[src/rtl/ofm_pkg.sv]
// Shared types and helpers for the OFM stream writer: FSM encoding,
// stride decode, tag layout and output-dimension arithmetic.
package ofm_pkg;

  typedef enum logic [1:0] {
    ST_IDLE  = 2'd0,
    ST_RUN   = 2'd1,
    ST_DRAIN = 2'd2,
    ST_DONE  = 2'd3
  } ofm_state_t;

  localparam logic [3:0] STRIDE2 = 4'd2;
  localparam int         TAGW    = 3;

  // Number of 3x3 window positions along one dimension for the given stride.
  function automatic logic [15:0] out_dim(input logic [15:0] dim, input logic [3:0] stride);
    logic [15:0] span;
    span = dim - 16'd3;
    return (stride == STRIDE2) ? (span >> 1) + 16'd1 : span + 16'd1;
  endfunction

endpackage

[src/rtl/ofm_tag_fifo.sv]
// First-word-fall-through FIFO with register storage; the head entry is
// presented combinationally from the read pointer.
module ofm_tag_fifo #(
  parameter int WIDTH = 67,
  parameter int DEPTH = 16
) (
  input  logic                     clk,
  input  logic                     rst,
  input  logic                     push,
  input  logic [WIDTH-1:0]         wdata,
  input  logic                     pop,
  output logic [WIDTH-1:0]         rdata,
  output logic                     full,
  output logic                     empty,
  output logic [$clog2(DEPTH):0]   count
);

  localparam int            AW      = $clog2(DEPTH);
  localparam logic [AW:0]   DEPTH_C = (AW+1)'(DEPTH);

  logic [WIDTH-1:0] mem_q [DEPTH];
  logic [AW-1:0]    wr_ptr_q, wr_ptr_d;
  logic [AW-1:0]    rd_ptr_q, rd_ptr_d;
  logic [AW:0]      count_q, count_d;
  logic             do_push, do_pop;

  // Push is refused whenever full, even if a pop frees a slot this cycle.
  always_comb begin
    full     = (count_q == DEPTH_C);
    empty    = (count_q == '0);
    do_push  = push && !full;
    do_pop   = pop && !empty;
    wr_ptr_d = wr_ptr_q + AW'(do_push);
    rd_ptr_d = rd_ptr_q + AW'(do_pop);
    count_d  = count_q + (AW+1)'(do_push) - (AW+1)'(do_pop);
    rdata    = mem_q[rd_ptr_q];
    count    = count_q;
  end

  always_ff @(posedge clk) begin
    if (rst) begin
      wr_ptr_q <= '0;
      rd_ptr_q <= '0;
      count_q  <= '0;
    end else begin
      wr_ptr_q <= wr_ptr_d;
      rd_ptr_q <= rd_ptr_d;
      count_q  <= count_d;
    end
  end

  always_ff @(posedge clk) begin
    if (rst) begin
      for (int i = 0; i < DEPTH; i++) mem_q[i] <= '0;
    end else if (do_push) begin
      mem_q[wr_ptr_q] <= wdata;
    end
  end

endmodule

[src/rtl/ofm_stream_writer.sv]
// Collects conv result pixels into a tagged FIFO and replays them as a
// raster OFM stream with row/frame markers and a ready/valid handshake.
module ofm_stream_writer
  import ofm_pkg::*;
#(
  parameter int DATAW      = 8,
  parameter int OFM_CH     = 8,
  parameter int WIDTH_MAX  = 64,
  parameter int FIFO_DEPTH = 16
) (
  input  logic                       clk,
  input  logic                       rst,
  input  logic                       cfg_start,
  input  logic [15:0]                cfg_width,
  input  logic [15:0]                cfg_height,
  input  logic [3:0]                 cfg_stride,
  input  logic                       in_vld,
  input  logic [DATAW*OFM_CH-1:0]    in_data,
  output logic                       in_rdy,
  output logic                       out_vld,
  input  logic                       out_rdy,
  output logic [DATAW*OFM_CH-1:0]    out_data,
  output logic                       out_sol,
  output logic                       out_eol,
  output logic                       out_eof,
  output logic                       busy,
  output logic                       frame_done,
  output logic                       err_cfg,
  output logic                       err_overflow
);

  localparam int          PIXW   = DATAW * OFM_CH;
  localparam int          AW     = $clog2(FIFO_DEPTH);
  localparam logic [AW:0] CAP    = (AW+1)'(FIFO_DEPTH);
  localparam logic [15:0] W_MAX  = 16'(WIDTH_MAX);

  ofm_state_t  state_q, state_d;
  logic [15:0] ow_q, ow_d, oh_q, oh_d;
  logic [15:0] col_q, col_d, row_q, row_d;
  logic        err_overflow_q, err_overflow_d;
  logic        err_cfg_q, err_cfg_d;

  logic                 fifo_full, fifo_empty;
  logic [AW:0]          fifo_count;
  logic [PIXW+TAGW-1:0] fifo_wdata, fifo_rdata;
  logic                 push, cfg_ok;
  logic                 tag_sol, tag_eol, tag_eof;

  ofm_tag_fifo #(
    .WIDTH (PIXW + TAGW),
    .DEPTH (FIFO_DEPTH)
  ) u_fifo (
    .clk   (clk),
    .rst   (rst),
    .push  (push),
    .wdata (fifo_wdata),
    .pop   (out_rdy),
    .rdata (fifo_rdata),
    .full  (fifo_full),
    .empty (fifo_empty),
    .count (fifo_count)
  );

  always_comb begin
    cfg_ok     = (cfg_width >= 16'd3) && (cfg_height >= 16'd3) && (cfg_width <= W_MAX);
    tag_sol    = (col_q == 16'd0);
    tag_eol    = (col_q == ow_q - 16'd1);
    tag_eof    = tag_eol && (row_q == oh_q - 16'd1);
    in_rdy     = (state_q == ST_RUN) && !fifo_full;
    push       = in_vld && in_rdy;
    fifo_wdata = {tag_sol, tag_eol, tag_eof, in_data};

    out_vld                              = !fifo_empty;
    {out_sol, out_eol, out_eof, out_data} = fifo_rdata;
    busy                                 = (state_q != ST_IDLE);
    frame_done                           = (state_q == ST_DONE);
    err_cfg                              = err_cfg_q;
    err_overflow                         = err_overflow_q;
  end

  always_comb begin
    state_d        = state_q;
    ow_d           = ow_q;
    oh_d           = oh_q;
    col_d          = col_q;
    row_d          = row_q;
    err_overflow_d = err_overflow_q;
    err_cfg_d      = 1'b0;
    case (state_q)
      ST_IDLE: begin
        if (cfg_start) begin
          if (cfg_ok) begin
            ow_d           = out_dim(cfg_width, cfg_stride);
            oh_d           = out_dim(cfg_height, cfg_stride);
            col_d          = 16'd0;
            row_d          = 16'd0;
            err_overflow_d = 1'b0;
            state_d        = ST_RUN;
          end else begin
            err_cfg_d = 1'b1;
          end
        end
      end
      ST_RUN: begin
        if (push) begin
          if (tag_eol) begin
            col_d = 16'd0;
            row_d = row_q + 16'd1;
          end else begin
            col_d = col_q + 16'd1;
          end
          if (tag_eof) state_d = ST_DRAIN;
        end else if (in_vld && fifo_count == CAP) begin
          // Producer ignores backpressure: the pixel is lost, flag it.
          err_overflow_d = 1'b1;
        end
      end
      ST_DRAIN: begin
        if (out_vld && out_rdy && out_eof) state_d = ST_DONE;
      end
      ST_DONE: state_d = ST_IDLE;
      default: state_d = ST_IDLE;
    endcase
  end

  always_ff @(posedge clk) begin
    if (rst) begin
      state_q        <= ST_IDLE;
      ow_q           <= '0;
      oh_q           <= '0;
      col_q          <= '0;
      row_q          <= '0;
      err_overflow_q <= 1'b0;
      err_cfg_q      <= 1'b0;
    end else begin
      state_q        <= state_d;
      ow_q           <= ow_d;
      oh_q           <= oh_d;
      col_q          <= col_d;
      row_q          <= row_d;
      err_overflow_q <= err_overflow_d;
      err_cfg_q      <= err_cfg_d;
    end
  end

endmodule

[config.mk]
export PLATFORM = asap7
export DESIGN_NAME = ofm_stream_writer
export DESIGN_NICKNAME = d
export VERILOG_FILES = /design/src/rtl/ofm_pkg.sv /design/src/rtl/ofm_tag_fifo.sv /design/src/rtl/ofm_stream_writer.sv
export SDC_FILE = /design/constraint.sdc
export NUM_CORES = 2
export LEC_CHECK = 0
export BUFFER_PORTS_ARGS = -buffer_cell BUFx2_ASAP7_75t_R
export CORE_ASPECT_RATIO = 1.25
export CORE_UTILIZATION = 51
export CORNER = TC
export CTS_CLUSTER_SIZE = 28
export DETAILED_ROUTE_END_ITERATION = 10
export GPL_ROUTABILITY_DRIVEN = 0
export HOLD_SLACK_MARGIN = 8.0
export PLACE_DENSITY = 0.77
export SLEW_MARGIN = 10
export SYNTH_ARGS = -nofsm -noshare
export SYNTH_HDL_FRONTEND = slang
export SYNTH_SLANG_ARGS = --single-unit
[constraint.sdc]
# times in ps, capacitances in fF
create_clock -name clk -period 510 [get_ports clk]
set_input_delay 76.5 -clock clk [delete_from_list [all_inputs] [get_ports clk]]
set_output_delay 76.5 -clock clk [all_outputs]
set_load 2 [all_outputs]
==> impl_results.md <==
- Adder-Cell Fraction of Synth Area: 0.0244%
- Die area: roughly 1800 um2
- Die Y: 47.3 um
- Switching pwr: 1.81 mW
- Critical path data arrival time: around 460 ps
- Sequential share of power: 40.8%
- Layout area overhead: 4.94%
- Row Count: about 170
- Simple-gate share of the synthesized area: 18.0%
- Final net count: between 6000 and 7000
- DP Worst Slack: about 16 ps
- Failing checks: negative setup slack
- M2 WL: 6740 um
- Post-synthesis xor/xnor area fraction: 1.09%
- Total Power: 6.62 mW
- Post-Route WL: 20100 um
- Crit path max-delay family: buffers and inverters
- Core area: 1630 um2
- Largest net degree at the start of global routing: 130
- CP startpoint kind: register
- Max FO, Critical Path: 45
- Leakage power total: 953 nW
- Antenna diodes: 0
- Worst reg2reg path startpoint: u_fifo.count[2]$_SDFF_PP0_
- Clk buf depth: 3
- Syn_area_per_cell: 0.124 um2
- M4 wire length: 2640 um
- Fin area: between 800 and 900 um2
- #FFs+latches synth: 1153
- Fillcell total: roughly 7800
- Placed instance area: between 800 and 900 um2
- Commonest non-fill, non-tap cells in the layout: 1149 x DFFHQNx1, 840 x AO21x1, 670 x INVx1
- Post-Synthesis Cells: 6742
- CP cell instances: BUFx3 > BUFx6f > BUFx12f > BUFx16f > OA211x2 > OR3x1 > AND3x1 > AO21x1 > BUFx2
- Main combinational cell family by area after synthesis: compound AO/OA/AOI/OAI gates
- Drt pass-1 iters: 4
- Vias in the first global route: about 54000
- CTS root buffer: BUFx16f
- Post-synth ARST share: 0%
- Worst Tran Pin Value: 312 ps
- Req. time, crit path: 434 ps
- Crit-path max cell delay: between 70 and 80 ps
- Final period utilization: 104%
- Top Ports: 178
- Crit path kind: reg2out
- Setup slack after layout: -22.1 ps
- Fin Clk Skew: roughly 11 ps
- CP startpoint: u_fifo.rd_ptr_q[1]$_SDFF_PP0_
- Synth warn: 1
- Layout cell share with drive strength beyond 1: 26.2%
- Count of final max-slew check failures: 0
- Port bufs: 177
- First-pass GRT wire length: 29500 um
- Inserted Clock Buffers: 58
- Final setup vio count: 34
- Wire length on M3: between 10000 and 15000 um
- Total GRT Usage: 12.6%
- Final HPWL DP: between 10000 and 15000 um
- PD cells: 7530 nW/um2
- Hold Path Origin: in_data[43]
- Register area share after synthesis: 40.1%
- Initial DRC Count: 1747
- Outcome: finished, violations left
- Final routed DRC violation total: 0
- Clock Sinks: 1153
- Die X-Extent: 38.2 um
- Vias per cell: 8.81
- Synth cell types: between 40 and 50
- Worst path bufs/invs: 5
- Internal Power: 4.80 mW
- Synth Cell Area: 838 um2
- Compound-Gate Fraction of Synth Area: between 30% and 40%
- Mapped Nets: 6848
- Worst VDD drop: 0.00407 V
- Max-Slew Margin vs Limit: 2.38%
- Final Hold Fails: 0
- Min-Delay Path Class: in2reg
- Final min period: 532 ps
- Total grt overflow: 0
- Skew-Pair Late Insertion Delay: around 96 ps
- Clock Pin Slew Worst Setup and Hold Paths: roughly 18 ps
- Crit end category: primary output
- Switch share: 27.4%
- Antenna Violating Nets Remaining: 0
- Routed via count: between 60000 and 70000
- Core Util, Final: a little over half
- Initial Utilization: approximately half
- RSZ-0062 raised after global routing: true
- Combinational share of power: between 20% and 30%
- Upper clock frequency limit: 1880 MHz
- Slowest-stage cell, CP: DFFHQNx3
- Ys flop type: DFFHQNx1
- MaxCap Viol Count: 0
- Routed len/inst: 2.88 um
- Commonest non-fill, non-tap cell in the layout: DFFHQNx1
- Clk pwr share: 33.6%
- H-tree Lvls: 2
- CTS tree: done
repair_timing:
item                                   CTS  global route
cloned                                   6            24
hold buffers                             1             0
setup buffers                            3            22
setup endpoints to repair               67            83
gates resized for setup                 68           101
pin swaps                               12            73
endpoints found under the hold margin    9             0
worst paths after layout:
kind | cells after the start | end | slack [ps]
setup / recovery | 9 | out_data[14] | -22
hold / removal | 2 | u_fifo.mem_q[15][43]$_SDFFCE_PN0P_ | 20
setup reg to reg | 8 | u_fifo.mem_q[12][20]$_SDFFCE_PN0P_ | 12
hold reg to reg | 1 | ow_q[10]$_SDFFE_PP0P_ | 59
per-stage QoR:
step,std cells,setup TNS [ps],hold slack [ps]
floorplan,6742,0,56.2
detailed placement,6808,0,59.3
CTS,6922,-39.5,10.8
global placement,6808,0,58.6
global route,6972,-864,16.1
finish,6972,-294,20.2
power groups by stage:
| stage | Sequential, mW | Clock (mW) | Combinational, mW |
|---|---|---|---|
| 6_report | 2.70 | 2.22 | 1.70 |
| 5_1_grt | 2.69 | 2.29 | 1.76 |
| 4_1_cts | 2.70 | 2.22 | 1.52 |
| 3_5_place_dp | 2.79 | 0 | 1.44 |
| 3_3_place_gp | 2.79 | 0 | 1.43 |
| 2_1_floorplan | 2.79 | 0 | 1.23 |
kinds of logic after synthesis:
group / Yosys count
AOI/OAI and AO/OA: 2498
xor gates and xnor gates: 57
adders and majority gates: 1
buffers and inverters: 1350
DFF: 1153
and+or+nand+nor: 1683
cells in the mapped netlist (all sizes together), types with 10 or more instances:
| library cell | number | area, um2 |
|---|---|---|
| NAND2 | 524 | 46.1 |
| AO32 | 11 | 1.28 |
| OR5 | 10 | 1.17 |
| AO22 | 69 | 9.49 |
| OAI21 | 501 | 58.4 |
| NOR2 | 111 | 9.77 |
| AND3 | 648 | 56.7 |
| OR2 | 26 | 2.27 |
| XOR2 | 21 | 3.37 |
| AND4 | 31 | 3.19 |
| INV | 676 | 29.6 |
| OA211 | 489 | 57.0 |
| AND2 | 57 | 5.04 |
| OA21 | 530 | 54.1 |
| XNOR2 | 36 | 5.77 |
| OR3 | 214 | 18.7 |
| AOI21 | 23 | 2.68 |
| OR4 | 38 | 3.88 |
| DFFHQN | 1153 | 336 |
| BUF | 674 | 50.2 |
| AO21 | 851 | 74.5 |
routing by layer:
metal  up-vias  GRT usage, %
M6           0             0
M4         324          2.21
M7           -             0
M1       22600             -
M2       34000          29.0
M3        4491          27.5
M5           4          1.99
registers in the layout, summed over array words and instances (netlist names):
register / count
err_cfg: 1
oh_q: 16
ow_q: 16
u_fifo.mem_q: 1072
u_fifo.rd_ptr_q: 4
u_fifo.wr_ptr_q: 4
err_overflow: 1
col_q: 16
u_fifo.count: 5
row_q: 16
state_q: 2
area by class of cell:
class,instances,area (um2),area share [%]
clock buffers,90,29.1,3.31
clock inverters,14,1.82,0.207
inverters,676,30.1,3.42
multi-input cells,4239,422,48.0
flip-flops and latches,1153,336,38.3
well taps,418,12.2,1.39
repair buffers,382,47.7,5.42
Note: power is estimated with default switching activity, not from simulation.
